### src/rtl/gfx_pkg.sv
// Shared types and helpers for the graphics colour-pack write combiner.
package gfx_pkg;

  typedef enum logic [1:0] {
    DEPTH_8BPP  = 2'd0,
    DEPTH_16BPP = 2'd1,
    DEPTH_24BPP = 2'd2,
    DEPTH_32BPP = 2'd3
  } color_depth_e;

  typedef enum logic [1:0] {
    ST_EMPTY,
    ST_COLLECT,
    ST_DRAIN
  } state_e;

  function automatic logic [2:0] bytes_per_pix(input color_depth_e depth);
    return {1'b0, depth} + 3'd1;
  endfunction

endpackage

### src/rtl/gfx_color_align.sv
// Places an LSB-aligned pixel colour onto its byte lanes within one memory line.
module gfx_color_align
  import gfx_pkg::*;
#(
  parameter  int unsigned BUS_W = 256,
  localparam int unsigned NB    = BUS_W / 8,
  localparam int unsigned OFS_W = $clog2(NB)
) (
  input  logic [OFS_W-1:0] ofs,
  input  logic [31:0]      color,
  input  color_depth_e     depth,
  output logic [BUS_W-1:0] dat,
  output logic [BUS_W-1:0] mask,
  output logic [NB-1:0]    sel,
  output logic             straddle
);

  logic [2:0] nbytes;
  logic [1:0] k;

  assign nbytes   = bytes_per_pix(depth);
  assign straddle = (32'(ofs) + 32'(nbytes)) > NB;

  // Lanes past the end of the line are simply never selected, which drops the excess bytes.
  always_comb begin
    dat  = '0;
    mask = '0;
    sel  = '0;
    k    = '0;
    for (int unsigned i = 0; i < NB; i++) begin
      if (i >= 32'(ofs) && (i - 32'(ofs)) < 32'(nbytes)) begin
        k              = 2'(i - 32'(ofs));
        sel[i]         = 1'b1;
        mask[i*8 +: 8] = '1;
        dat[i*8 +: 8]  = color[{k, 3'b000} +: 8];
      end
    end
  end

endmodule

### src/rtl/gfx_color_pack_wc.sv
// Write combiner: merges pixel writes into one memory line and issues it as a single masked write.
module gfx_color_pack_wc
  import gfx_pkg::*;
#(
  parameter int unsigned BUS_W   = 256,
  parameter int unsigned ADR_W   = 32,
  parameter int unsigned TIMEOUT = 16
) (
  input  logic               clk_i,
  input  logic               rst_ni,
  input  logic               pix_valid_i,
  output logic               pix_ready_o,
  input  logic [ADR_W-1:0]   pix_adr_i,
  input  logic [31:0]        pix_color_i,
  input  logic [1:0]         color_depth_i,
  input  logic               flush_i,
  output logic               mem_valid_o,
  input  logic               mem_ready_i,
  output logic [ADR_W-1:0]   mem_adr_o,
  output logic [BUS_W-1:0]   mem_dat_o,
  output logic [BUS_W/8-1:0] mem_sel_o,
  output logic               busy_o,
  output logic               err_o
);

  localparam int unsigned NB    = BUS_W / 8;
  localparam int unsigned OFS_W = $clog2(NB);
  localparam int unsigned TAG_W = ADR_W - OFS_W;
  localparam int unsigned CNT_W = (TIMEOUT > 0) ? $clog2(TIMEOUT + 1) : 1;

  state_e             state_q, state_d;
  logic [TAG_W-1:0]   tag_q, tag_d;
  logic [BUS_W-1:0]   dat_q, dat_d;
  logic [NB-1:0]      sel_q, sel_d;
  logic [CNT_W-1:0]   idle_q, idle_d;
  logic               err_q, err_d;

  logic [OFS_W-1:0]   pix_ofs;
  logic [TAG_W-1:0]   pix_tag;
  logic [BUS_W-1:0]   al_dat, al_mask;
  logic [NB-1:0]      al_sel;
  logic               al_straddle;
  logic               tag_hit, ready;

  assign pix_ofs = pix_adr_i[OFS_W-1:0];
  assign pix_tag = pix_adr_i[ADR_W-1:OFS_W];
  assign tag_hit = (pix_tag == tag_q);

  gfx_color_align #(
    .BUS_W (BUS_W)
  ) u_align (
    .ofs      (pix_ofs),
    .color    (pix_color_i),
    .depth    (color_depth_e'(color_depth_i)),
    .dat      (al_dat),
    .mask     (al_mask),
    .sel      (al_sel),
    .straddle (al_straddle)
  );

  always_comb begin
    state_d = state_q;
    tag_d   = tag_q;
    dat_d   = dat_q;
    sel_d   = sel_q;
    idle_d  = idle_q;
    ready   = 1'b0;
    unique case (state_q)
      ST_EMPTY: begin
        ready = 1'b1;
        if (pix_valid_i) begin
          tag_d   = pix_tag;
          dat_d   = al_dat;
          sel_d   = al_sel;
          idle_d  = '0;
          state_d = ST_COLLECT;
        end
      end
      ST_COLLECT: begin
        ready = tag_hit & ~flush_i;
        if (flush_i) begin
          state_d = ST_DRAIN;
        end else if (pix_valid_i && tag_hit) begin
          dat_d  = (dat_q & ~al_mask) | al_dat;
          sel_d  = sel_q | al_sel;
          idle_d = '0;
          if (&sel_d) state_d = ST_DRAIN;
        end else if (pix_valid_i) begin
          // Foreign-line pixel stays pending until this line has been written out.
          state_d = ST_DRAIN;
        end else if (TIMEOUT != 0) begin
          idle_d = idle_q + 1'b1;
          if (idle_d == CNT_W'(TIMEOUT)) state_d = ST_DRAIN;
        end
      end
      ST_DRAIN: begin
        if (mem_ready_i) begin
          sel_d   = '0;
          dat_d   = '0;
          idle_d  = '0;
          state_d = ST_EMPTY;
        end
      end
      default: state_d = ST_EMPTY;
    endcase
  end

  assign err_d = pix_valid_i & ready & al_straddle;

  always_ff @(posedge clk_i or negedge rst_ni) begin
    if (!rst_ni) begin
      state_q <= ST_EMPTY;
      tag_q   <= '0;
      dat_q   <= '0;
      sel_q   <= '0;
      idle_q  <= '0;
      err_q   <= 1'b0;
    end else begin
      state_q <= state_d;
      tag_q   <= tag_d;
      dat_q   <= dat_d;
      sel_q   <= sel_d;
      idle_q  <= idle_d;
      err_q   <= err_d;
    end
  end

  assign pix_ready_o = ready;
  assign mem_valid_o = (state_q == ST_DRAIN);
  assign mem_adr_o   = {tag_q, {OFS_W{1'b0}}};
  assign mem_dat_o   = dat_q;
  assign mem_sel_o   = sel_q;
  assign busy_o      = (state_q != ST_EMPTY);
  assign err_o       = err_q;

endmodule
### config.mk
export PLATFORM = ihp-sg13g2
export DESIGN_NAME = gfx_color_pack_wc
export DESIGN_NICKNAME = d
export VERILOG_FILES = /design/src/rtl/gfx_pkg.sv /design/src/rtl/gfx_color_align.sv /design/src/rtl/gfx_color_pack_wc.sv
export SDC_FILE = /design/constraint.sdc
export NUM_CORES = 1
export LEC_CHECK = 0
export ABC_AREA = 1
export BUFFER_PORTS_ARGS = -buffer_cell sg13g2_buf_1
export CAP_MARGIN = 20
export CORE_AREA = 20 20 345 348
export CTS_BUF_LIST = sg13g2_buf_2
export CTS_CLUSTER_DIAMETER = 150
export DETAILED_ROUTE_END_ITERATION = 10
export DIE_AREA = 0 0 365 368
export MAX_ROUTING_LAYER = Metal4
export PLACE_DENSITY = 0.58
export SYNTH_ARGS = -nofsm -noshare
export SYNTH_HDL_FRONTEND = slang
export SYNTH_SLANG_ARGS = --single-unit
### constraint.sdc
create_clock -name clk_i -period 4.8 [get_ports clk_i]
set_input_delay 1.44 -clock clk_i [delete_from_list [all_inputs] [get_ports clk_i]]
set_output_delay 1.44 -clock clk_i [all_outputs]
set_load 0.02 [all_outputs]
# After elaboration in Yosys (flattened, before gate mapping)
# Index checks and enable logic that the tools add are counted.
# totals
ff_bits,323
input_bits,71
out_inout_bits,324
wordCells,317
# classes
addsub,35
order_cmp,64
n_eq_ne,11
shift,32
mux,121
bitwise,8
n_reduce_logical,40
# op_table
op,n
< comparator 32 x 3 -> 1 bit,32
two-way mux 256 bit,4
indexed part select 32 x 6 -> 8 bit,32
case mux 256 bit (3 select lines),1
two-way mux 8 bit,64
bitwise AND 256 bit,1
NOT 256 bit,1
OR 256 bit,1
two-way mux 32 bit,4
case mux 32 bit (3 select lines),1
subtractor 5 x 5 -> 6 bit (first input constant),16
greater-or-equal comparator 5 bit (first input constant),15
subtractor 4 x 5 -> 6 bit (first input constant),8
greater-or-equal comparator 4 x 5 -> 1 bit (first input constant),8
greater-than comparator 32 x 6 -> 1 bit (second input constant),1
logical AND 1 bit,32
two-way mux 1 bit,32
OR 32 bit,1
AND reduction 32 bit,1
equality test 27 bit,1
two-way mux 5 bit,5
subtractor 3 x 5 -> 6 bit (first input constant),4
greater-or-equal comparator 3 x 5 -> 1 bit (first input constant),4
case mux 5 bit (3 select lines),1
other kinds (26),41

# Longest topological paths before layout
# Gate-level depths: netlist (run 1).
# depth
ltp_word,10
mapped_depth,21
depth_no_buf,18

# By module
# From an unflattened synthesis (run 1), not the netlist that was laid out.
# unflattened
hier_cells,3416
area_unflattened_um2,44411.1
# modules_own_cells
mod,n_inst,cells_each,area_each_um2,seq_area_each_um2
gfx_color_pack_wc,1,2513,37142.6,15823.4
gfx_color_align,1,903,7268.5,0.0

# Worst setup path before layout (run 1)
# OpenSTA, ideal clock, no wires.
# synth_path
path_kind,input to output
startpoint,input pix_adr_i[14]
endpoint,output pix_ready_o
arrival_time_ns,2.063
t_required_ns,3.360
setup_slack_ns,1.297
path_stages,6
path_buffers,0
cell_sequence,xor2_1 nor4_2 nand2_2 nor4_2 nand3_1 nand2_1
# synth_via
elab_chain_len,3
# synth_lines
element,line,rtl
from (decl),gfx_color_pack_wc.sv:13,"input logic [ADR_W-1:0] pix_adr_i,"
equality test 27 bit,gfx_color_pack_wc.sv:47,assign tag_hit = (pix_tag == tag_q);
bitwise AND 1 bit,gfx_color_pack_wc.sv:80,ready = tag_hit & ~flush_i;
case mux 1 bit (2 select lines),gfx_color_pack_wc.sv:68,unique case (state_q)
to (decl),gfx_color_pack_wc.sv:12,"output logic pix_ready_o,"
# Every way passes these cells.

# Worst setup path in the final report (run 1)
# layout_path
startpoint,input pix_adr_i[24]
endpoint,output pix_ready_o
# The elaborated chain is that of the path after synthesis.

==> impl_metrics.csv, run 1 <==
group,metric,value,unit
outcome,status,"complete, no violations",
clocking,holdBufCountCts,0,
hold_path,hp-class,"reg -> reg",
synthesis,synth-compound-area-share,0.1035,
synthesis,yosys-top-cells-count,"nand2_1, dfrbpq_1, o21ai_1",
timing,tightest_slew,0.7094,ns
cells_and_area,syn2layout_area_growth,8.910,%
cells_and_area,multiInputGateArea,0.01268,mm²
synthesis,synthMuxAreaShare,0.04323,
floorplanning,start_util,0.2985,
global_route,grt_usage,0.1178,
detailed_routing,ant_nets,0,
cells_and_area,final_layout_size_suffix_gt1_frac,0.06546,
synthesis,synthSimpleGateAreaFrac,0.2448,
detailed_routing,drt-wirelength-per-cell,35.61,µm
global_route,grt_pass1_wl,128500,µm
timing,skew,0.04272,ns
floorplanning,n_tap_cell,0,
clocking,clk_pin_slew,0.07,ns
flow_run,max_cap_violations,0,
global_route,grt_overflow_total,0,
global_route,grt_max_degree,9,
power_and_ir_drop,power_frac_comb,0.346,
clocking,clockBufferDepth,3,
global_route,grt_pass1_vias,15680,
detailed_routing,via_per_inst,6.056,
power_and_ir_drop,intPower,5.829,mW
clocking,cts_setup_buffers,0,
power_and_ir_drop,pwr-share-seq,0.558,
place,portBuffers,389,
clocking,cts_tree,"built",
power_and_ir_drop,clkPwrFrac,0.096,
synthesis,yosysMostFrequentCell,"nand2_1",
floorplanning,die_w,365,µm
synthesis,synth_top_area_cell,"dfrbpq_1",
power_and_ir_drop,power-per-cell-area,261.9,mW/mm²
clocking,ctsRootBufferMaster,"buf_2",
floorplanning,ios,395,
clocking,ctsResizeCount,0,
power_and_ir_drop,p_switching,3.147,mW
timing,fin_setup_tns,0,ns
power_and_ir_drop,peakVddDrop,5.521,mV
timing,fin_crit_sh,0.7906,
detailed_routing,first_pass_iters,4,
worst_setup_path,cp-start-kind,"input port",
synthesis,synth_ff_type,"dfrbpq_1",
worst_setup_path,critPathMaxFanout,2,
synthesis,syn_avg_cell_area,15.39,µm²
synthesis,ys_seq_area_frac,0.5026,
detailed_routing,drt-total-wl,90350,µm
floorplanning,rows,86,
clocking,h-tree-depth,3,
synthesis,netlist_top_cells_area,"dfrbpq_1, nand2_1, o21ai_1",
synthesis,synth-xor-area-share,0.01107,
cells_and_area,num-fill-cells,7052,
place,hpwl,74460,µm
synthesis,ys_seq_elements,323,
floorplanning,core,0.1055,mm²
clocking,cts_sinks,323,
detailed_routing,via_count,15360,
synthesis,synth_top_area_frac,0.5026,
timing,rsz0062_at_grt,"no",
worst_setup_path,critPathArrivalTime,2.36,ns
floorplanning,die_area,0.1343,mm²
worst_setup_path,cp-end-kind,"output port",
timing,drv_fanout,0,
worst_setup_path,crit_required,3.36,ns
timing,setup_ws,1.005,ns
timing,finalSetupViolations,0,
synthesis,synth_area,0.03148,mm²
place,dp_slack,0.9840,ns
detailed_routing,drt_iter0_drc,834,
synthesis,synth.distinct_cells,35,
power_and_ir_drop,p_leak,4551,nW
global_route,antenna_found_initial,1,
timing,hold_viol_final,0,
cells_and_area,final_nets,2601,
worst_setup_path,reg2reg_setup_slack,2.42,ns
timing,relSlewSlack,0.7171,
detailed_routing,drcViolationCount,0,
timing,timing.final.max_slew_violations,0,
synthesis,syn_inst,2046,
synthesis,yosys_warnings,1,
cells_and_area,regArea,0.01582,mm²
power_and_ir_drop,p_sw_frac,0.3505,
clocking,cts_inserted_buffers,50,
worst_setup_path,critical_path_class,"in -> out",
timing,clock.fmax,0.2635,GHz
clocking,clock_latency,0.57,ns
synthesis,synth_comb_area_leader,"simple AND/OR/NAND/NOR gates",
floorplanning,die_y,368,µm
place,gp_congestion,0.6696,
timing,fin_crit,3.795,ns
## critical path: stages
cell and delay (ns):
buf_1 0.06, inv_1 0.04, nand2_1 0.04, o21ai_1 0.08, nor4_2 0.16, nand2_2 0.07
nor4_2 0.17, nand3_1 0.12, nand2_1 0.05, buf_1 0.12
## area by class of cell
cell class,count,share of cell area
diodes,1,0.0001588
clock buffers,57,0.01508
clock inverters,1,0.0003175
inverters,180,0.02953
multi-input cells,1391,0.3697
flip-flops and latches,323,0.4615
tie cells,5,0.001058
repair buffers,579,0.1227
## power by group through the flow
stage | Sequential, mW | Clock [mW] | Combinational, mW
floorplan | 5.44 | 0 | 1.78
global placement | 5.10 | 0 | 3.13
detailed placement | 5.12 | 0 | 3.15
CTS | 5.02 | 0.876 | 3.16
global route | 5.07 | 0.977 | 3.44
finish | 5.01 | 0.862 | 3.11
## metrics by stage
stage	total power, mW	util	instances	cell area [µm²]	hold slack, ns
2_1_floorplan	7.217	-	2050	31510	0.2713
3_3_place_gp	8.225	0.3200	2478	33750	0.2746
3_5_place_dp	8.270	0.3200	2478	33750	0.2769
4_1_cts	9.056	0.3250	2536	34280	0.3014
5_1_grt	9.485	0.3250	2537	34290	0.3177
6_report	8.981	0.3250	2537	34290	0.2990
## flip-flops by register name, summed over array words and instances, names as in the netlist
signal,flops
err_o,1
tag_q,27
mem_sel_o,32
state_q,2
mem_dat_o,256
idle_q,5
## path summary, 6_finish.rpt
kind / start / to / cells past startpoint
max reg2reg: tag_q[19]$_DFFE_PN0P_ / mem_dat_o[163]$_DFFE_PN0P_ / 14
max: pix_adr_i[24] / pix_ready_o / 10
min in group asynchronous: rst_ni / mem_dat_o[57]$_DFFE_PN0P_ / 2
min: mem_dat_o[191]$_DFFE_PN0P_ / mem_dat_o[191]$_DFFE_PN0P_ / 2
min reg2reg: mem_dat_o[191]$_DFFE_PN0P_ / mem_dat_o[191]$_DFFE_PN0P_ / 2
max in group asynchronous: rst_ni / mem_dat_o[80]$_DFFE_PN0P_ / 4
## cells in the final DEF, fill, tap and decap left out, types with 43 or more instances in the layout
cell      count
buf_2        59
nor2_1      126
dfrbpq_1    323
nand2_1     583
a21oi_1      54
buf_1       577
a21o_1       43
mux2_1       75
inv_1       168
o21ai_1     214
nand3_1     104
## per-layer routing
metal | part of all wire | vias up | track usage | routed length, µm
Metal1 | - | 7725 | - | -
Metal2 | 0.50 | 7305 | 0.1997 | 45230
Metal3 | 0.48 | 334 | 0.1455 | 42950
Metal4 | 0.024 | 0 | 0.001556 | 2170
Metal5 | 0 | - | - | 0
## logic make-up (layout without fill, tap and decap cells)
family,after synthesis,in the layout
xor gates and xnor gates,24,24
muxes,75,75
buffers and inverters,331,817
and+or+nand+nor,957,957
AOI/OAI and AO/OA,335,335
DFF,323,323
other,1,6
(Power assumes the default switching activity.)
==> run 2: changes to the inputs <==
ABC_AREA = 0   (was 1)
CORE_AREA = 20 20 325 328   (was 20 20 345 348)
DIE_AREA = 0 0 345 348   (was 0 0 365 368)
PLACE_DENSITY = 0.6   (was 0.58)
clock period = 3.1 ns   (was 4.8 ns; I/O delays follow)
==> impl_metrics.csv, run 2 <==
group,metric,value,unit
flow_run,max_cap_violations,0,
clocking,clockBufferDepth,3,
detailed_routing,drt-wirelength-per-cell,41.20,µm
worst_setup_path,reg2reg_to,"mem_dat_o[35]$_DFFE_PN0P_",
clocking,clock_latency,0.60,ns
place,portBuffers,389,
clocking,ctsResizeCount,0,
power_and_ir_drop,power-per-cell-area,361.8,mW/mm²
worst_setup_path,timing.rr.start,"tag_q[6]$_DFFE_PN0P_",
global_route,antenna_found_initial,1,
synthesis,ys_seq_area_frac,0.5723,
worst_setup_path,cpMaxStageDelayCell,"nor4_2",
global_route,grt_pass1_vias,13710,
worst_setup_path,crit_chain,"buf_1 -> xnor2_1 -> nand4_1 -> nor4_2 -> nand2_1 -> o21ai_1 -> buf_1",
floorplanning,rows,80,
cells_and_area,most-common-layout-cells,"buf_1, dfrbpq_1, o21ai_1",
floorplanning,die_w,345,µm
place,placed_cells,1973,
detailed_routing,drt-total-wl,83710,µm
detailed_routing,via_per_inst,6.517,
clocking,clk_pin_slew,0.08,ns
worst_setup_path,endpoint,"pix_ready_o",
worst_setup_path,crit_start,"pix_adr_i[11]",
synthesis,synth_top_area_cell,"dfrbpq_1",
synthesis,syn_inst,1479,
cells_and_area,syn2layout_area_growth,12.73,%
timing,rsz0062_at_grt,"no",
synthesis,synth.distinct_cells,36,
worst_setup_path,cp-start-kind,"input port",
global_route,grt_overflow_total,0,
detailed_routing,wl_metal4,2115,µm
clocking,holdBufCountCts,0,
detailed_routing,first_pass_iters,4,
detailed_routing,via_count,13240,
worst_setup_path,critPathMaxFanout,3,
worst_setup_path,cpPeakStageDelay,0.25,ns
timing,tightest_slew,0.5784,ns
detailed_routing,metal2_length,40460,µm
synthesis,netlist_top_cells_area,"dfrbpq_1, o21ai_1, nand3_1",
worst_setup_path,path_common_cell,"buf_1",
floorplanning,die_y,348,µm
clocking,cts_tree,"built",
timing,hold_viol_final,0,
synthesis,yosysMostFrequentCell,"dfrbpq_1",
timing,relSlewSlack,0.7693,
cells_and_area,final_layout_size_suffix_gt1_frac,0.06155,
synthesis,synth_top_area_frac,0.5723,
clocking,cts_setup_buffers,0,
place,gp_congestion,0.7324,
timing,clock.fmax,0.3461,GHz
clocking,cts_inserted_buffers,50,
timing,fin_setup_tns,0,ns
clocking,ctsRootBufferMaster,"buf_2",
cells_and_area,fin_area,0.03117,mm²
global_route,grt_pass1_wl,116600,µm
synthesis,synth_area,0.02765,mm²
synthesis,ys_seq_elements,323,
timing,fin_crit,2.889,ns
outcome,status,"complete, no violations",
cells_and_area,num-fill-cells,5989,
timing,drv_fanout,0,
timing,holdWs,0.2916,ns
worst_setup_path,critical_path_class,"in -> out",
timing,skew,0.07889,ns
cells_and_area,largest_reg_flops,256,
synthesis,syn_avg_cell_area,18.69,µm²
global_route,grt_max_degree,9,
cells_and_area,final_common_cell,"buf_1",
synthesis,synth_ff_type,"dfrbpq_1",
power_and_ir_drop,p_leak,3929,nW
detailed_routing,ant_nets,0,
floorplanning,ios,395,
timing,fin_crit_sh,0.9321,
timing,finalSetupViolations,0,
place,hpwl,67680,µm
place,dp_slack,0.1763,ns
timing,timing.final.max_slew_violations,0,
detailed_routing,drt_iter0_drc,773,
worst_setup_path,crit_required,2.17,ns
detailed_routing,wl_metal3,41140,µm
hold_path,hp-class,"reg -> reg",
clocking,h-tree-depth,3,
cells_and_area,final_cells,2032,
worst_setup_path,reg2reg_setup_slack,1.02,ns
place,placed_area,0.03063,mm²
worst_setup_path,cp-end-kind,"output port",
worst_setup_path,reg2reg_depth,11,
floorplanning,die_area,0.1201,mm²
timing,setup_ws,0.2106,ns
cells_and_area,final_nets,2096,
floorplanning,core,0.09217,mm²
detailed_routing,drcViolationCount,0,
worst_setup_path,critPathArrivalTime,1.96,ns
clocking,cts_sinks,323,
floorplanning,start_util,0.3000,
global_route,grt_usage,0.1216,
power_and_ir_drop,peakVddDrop,4.350,mV
synthesis,yosys-top-cells-count,"dfrbpq_1, o21ai_1, nand3_1",
synthesis,yosys_warnings,1,
floorplanning,n_tap_cell,0,
-- run 2: kinds of logic (layout without fill, tap and decap cells) --
logic type / Yosys count / after routing / share of synthesized area
muxes: 95 / 95 / 0.06281
other: 1 / 6 / 0.0002625
xor gates and xnor gates: 31 / 31 / 0.01628
and+or+nand+nor: 494 / 494 / 0.1576
DFF: 323 / 323 / 0.5723
buffers and inverters: 164 / 712 / 0.06379
AOI/OAI and AO/OA: 371 / 371 / 0.1269
-- run 2: worst min-delay path by stage --
stage	from	slack, ns	end	cells after the start
2_1_floorplan	idle_q[2]$_DFFE_PN0P_	0.29	idle_q[2]$_DFFE_PN0P_	1
3_3_place_gp	mem_dat_o[122]$_DFFE_PN0P_	0.27	mem_dat_o[122]$_DFFE_PN0P_	2
3_5_place_dp	mem_dat_o[38]$_DFFE_PN0P_	0.28	mem_dat_o[38]$_DFFE_PN0P_	2
4_1_cts	mem_dat_o[179]$_DFFE_PN0P_	0.30	mem_dat_o[179]$_DFFE_PN0P_	2
5_1_grt	mem_dat_o[179]$_DFFE_PN0P_	0.31	mem_dat_o[179]$_DFFE_PN0P_	2
6_report	mem_dat_o[179]$_DFFE_PN0P_	0.29	mem_dat_o[179]$_DFFE_PN0P_	2
-- run 2: metal layers --
layer | vias to the layer above | global-route usage | share of wire
Metal5 | - | - | 0
Metal1 | 6502 | - | -
Metal3 | 273 | 0.1570 | 0.49
Metal4 | 0 | 0.003202 | 0.025
Metal2 | 6468 | 0.1964 | 0.48
-- run 2: cell type report --
| type | count | area [µm²] | area share |
|---|---|---|---|
| Antenna cell | 1 | 5.443 | 0.0001746 |
| Clock buffer | 57 | 517.1 | 0.01659 |
| Clock inverter | 1 | 10.89 | 0.0003493 |
| Inverter | 50 | 272.2 | 0.008732 |
| Multi-Input combinational cell | 991 | 10050 | 0.3226 |
| Sequential cell | 323 | 15820 | 0.5077 |
| Tie cell | 5 | 36.29 | 0.001164 |
| Timing Repair Buffer | 604 | 4449 | 0.1427 |
-- run 2: power by group --
group,internal [mW],switching [mW]
logic,0.870,2.16
registers,6.55,0.356
clock network,0.368,0.961
-- run 2: through the flow --
stage / power [mW] / utilization
4_1_cts: 11.35 / 0.3381
3_5_place_dp: 10.14 / 0.3324
3_3_place_gp: 10.09 / 0.3324
6_report: 11.28 / 0.3382
5_1_grt: 11.81 / 0.3382
2_1_floorplan: 8.925 / -
-- run 2: critical path: cells and delay by family --
family | cells | cell delay (ns)
and+or+nand+nor | 3 | 0.52
buffers and inverters | 2 | 0.25
AOI/OAI and AO/OA | 1 | 0.15
xor gates and xnor gates | 1 | 0.11
==> run 3: changes to the inputs <==
CTS_BUF_LIST = unset   (was sg13g2_buf_2)
==> impl_metrics.csv, run 3 (synthesis results as in run 2) <==
group,metric,value,unit
outcome,status,"complete, no violations",
cells_and_area,largest_reg_flops,256,
place,gp_congestion,0.7324,
worst_setup_path,crit_required,2.17,ns
worst_setup_path,crit_chain,"buf_1 -> xnor2_1 -> nand4_1 -> nor4_2 -> nand2_1 -> o21ai_1 -> buf_1",
floorplanning,core,0.09217,mm²
floorplanning,die_w,345,µm
flow_run,max_cap_violations,0,
worst_setup_path,cpPeakStageDelay,0.25,ns
cells_and_area,multiInputGateArea,0.01005,mm²
clocking,ctsResizeCount,0,
timing,hold_viol_final,0,
cells_and_area,final_common_cell,"buf_1",
floorplanning,start_util,0.3000,
detailed_routing,via_count,13230,
global_route,grt_pass1_vias,13720,
floorplanning,die_y,348,µm
place,portBuffers,389,
worst_setup_path,cp-end-kind,"output port",
timing,setup_ws,0.2091,ns
cells_and_area,diodes,0,
place,dp_slack,0.1763,ns
worst_setup_path,critical_path_class,"in -> out",
clocking,cts_tree,"built",
clocking,cts_setup_buffers,0,
detailed_routing,drt-wirelength-per-cell,41.28,µm
floorplanning,n_tap_cell,0,
power_and_ir_drop,power-per-cell-area,424.5,mW/mm²
power_and_ir_drop,p_switching,3.869,mW
worst_setup_path,crit_start,"pix_adr_i[11]",
clocking,holdBufCountCts,0,
cells_and_area,syn2layout_area_growth,20.32,%
floorplanning,rows,80,
detailed_routing,ant_nets,0,
detailed_routing,drt_iter0_drc,783,
floorplanning,ios,395,
cells_and_area,fin_area,0.03327,mm²
global_route,antenna_found_initial,0,
power_and_ir_drop,p_leak,3867,nW
timing,skew,0.01743,ns
clocking,clk_pin_slew,0.02,ns
global_route,grt_overflow_total,0,
detailed_routing,drt-total-wl,83840,µm
hold_path,hp-class,"reg -> reg",
timing,clock.fmax,0.3459,GHz
worst_setup_path,cp-start-kind,"input port",
timing,holdWs,0.2769,ns
clocking,cts_inserted_buffers,50,
global_route,grt_pass1_wl,117000,µm
worst_setup_path,timing.rr.start,"tag_q[18]$_DFFE_PN0P_",
clocking,h-tree-depth,3,
worst_setup_path,critPathArrivalTime,1.96,ns
timing,finalSetupViolations,0,
timing,relSlewSlack,0.7724,
power_and_ir_drop,peakVddDrop,4.382,mV
worst_setup_path,critPathMaxFanout,3,
power_and_ir_drop,clkPwrFrac,0.288,
cells_and_area,final_layout_size_suffix_gt1_frac,0.06155,
power_and_ir_drop,p_sw_frac,0.2740,
timing,rsz0062_at_grt,"no",
floorplanning,die_area,0.1201,mm²
cells_and_area,num-fill-cells,5828,
cells_and_area,final_nets,2096,
hold_path,holdCritStartpoint,"mem_dat_o[179]$_DFFE_PN0P_",
cells_and_area,utilization,0.3609,
detailed_routing,via_per_inst,6.514,
power_and_ir_drop,power_frac_comb,0.215,
timing,fin_crit_sh,0.9325,
clocking,clock_latency,0.29,ns
cells_and_area,most-common-layout-cells,"buf_1, dfrbpq_1, o21ai_1",
global_route,grt_usage,0.1219,
detailed_routing,first_pass_iters,4,
timing,timing.final.max_slew_violations,0,
timing,fin_setup_tns,0,ns
clocking,clockBufferDepth,3,
worst_setup_path,path_common_cell,"buf_1",
place,hpwl,67680,µm
power_and_ir_drop,intPower,10.25,mW
clocking,cts_sinks,323,
power_and_ir_drop,pwr-share-seq,0.497,
global_route,grt_max_degree,9,
clocking,ctsRootBufferMaster,"buf_16",
cells_and_area,regArea,0.01582,mm²
worst_setup_path,cpMaxStageDelayCell,"nor4_2",
timing,drv_fanout,0,
detailed_routing,drcViolationCount,0,
timing,fin_crit,2.891,ns
place,placed_area,0.03063,mm²
timing,tightest_slew,0.5706,ns
run 3: changes by cell type in the layout (fill, tap and decap cells not counted), sizes merged:
cell	delta
antennanp	-1
buf	+1
inv	-1
run 3: power groups by stage:
stage,registers (mW),logic (mW),clock network (mW)
2_1_floorplan,7.35,1.57,0
3_3_place_gp,7.05,3.04,0
3_5_place_dp,7.06,3.07,0
4_1_cts,7.02,3.08,4.10
5_1_grt,7.08,3.34,4.25
6_report,7.02,3.03,4.07
run 3: per-stage QoR:
step	power, mW	cells
5_1_grt	14.68	2031
3_5_place_dp	10.14	1973
6_report	14.12	2031
2_1_floorplan	8.925	1483
3_3_place_gp	10.09	1973
4_1_cts	14.20	2031
run 3: cell type report:
cell class,instances,area share
tie,5,0.001091
sequential,323,0.4757
inverter,50,0.008182
clock buffer,58,0.07909
timing repair buffer,604,0.1337
multi-input combinational,991,0.3022
run 3: worst max-delay path: cells and delay by family:
family / cells / cell delay, ns
AND/OR/NAND/NOR: 3 / 0.53
buffers and inverters: 2 / 0.25
AO/OA/AOI/OAI: 1 / 0.15
XOR/XNOR: 1 / 0.11
run 3: worst paths after layout:
path                       slack [ns]                         end  cells after the start
setup / recovery                 0.21                 pix_ready_o                      7
hold / removal                   0.28  mem_dat_o[179]$_DFFE_PN0P_                      2
setup reg to reg                 1.06   mem_dat_o[32]$_DFFE_PN0P_                     11
hold reg to reg                  0.28  mem_dat_o[179]$_DFFE_PN0P_                      2
max in group asynchronous        1.25  mem_dat_o[140]$_DFFE_PN0P_                      4
min in group asynchronous        1.25  mem_dat_o[189]$_DFFE_PN0P_                      2
run 3: per-layer routing:
metal | GRT usage | routed length (µm)
Metal3 | 0.1562 | 41180
Metal4 | 0.003098 | 2357
Metal2 | 0.1985 | 40310
Metal5 | - | 0
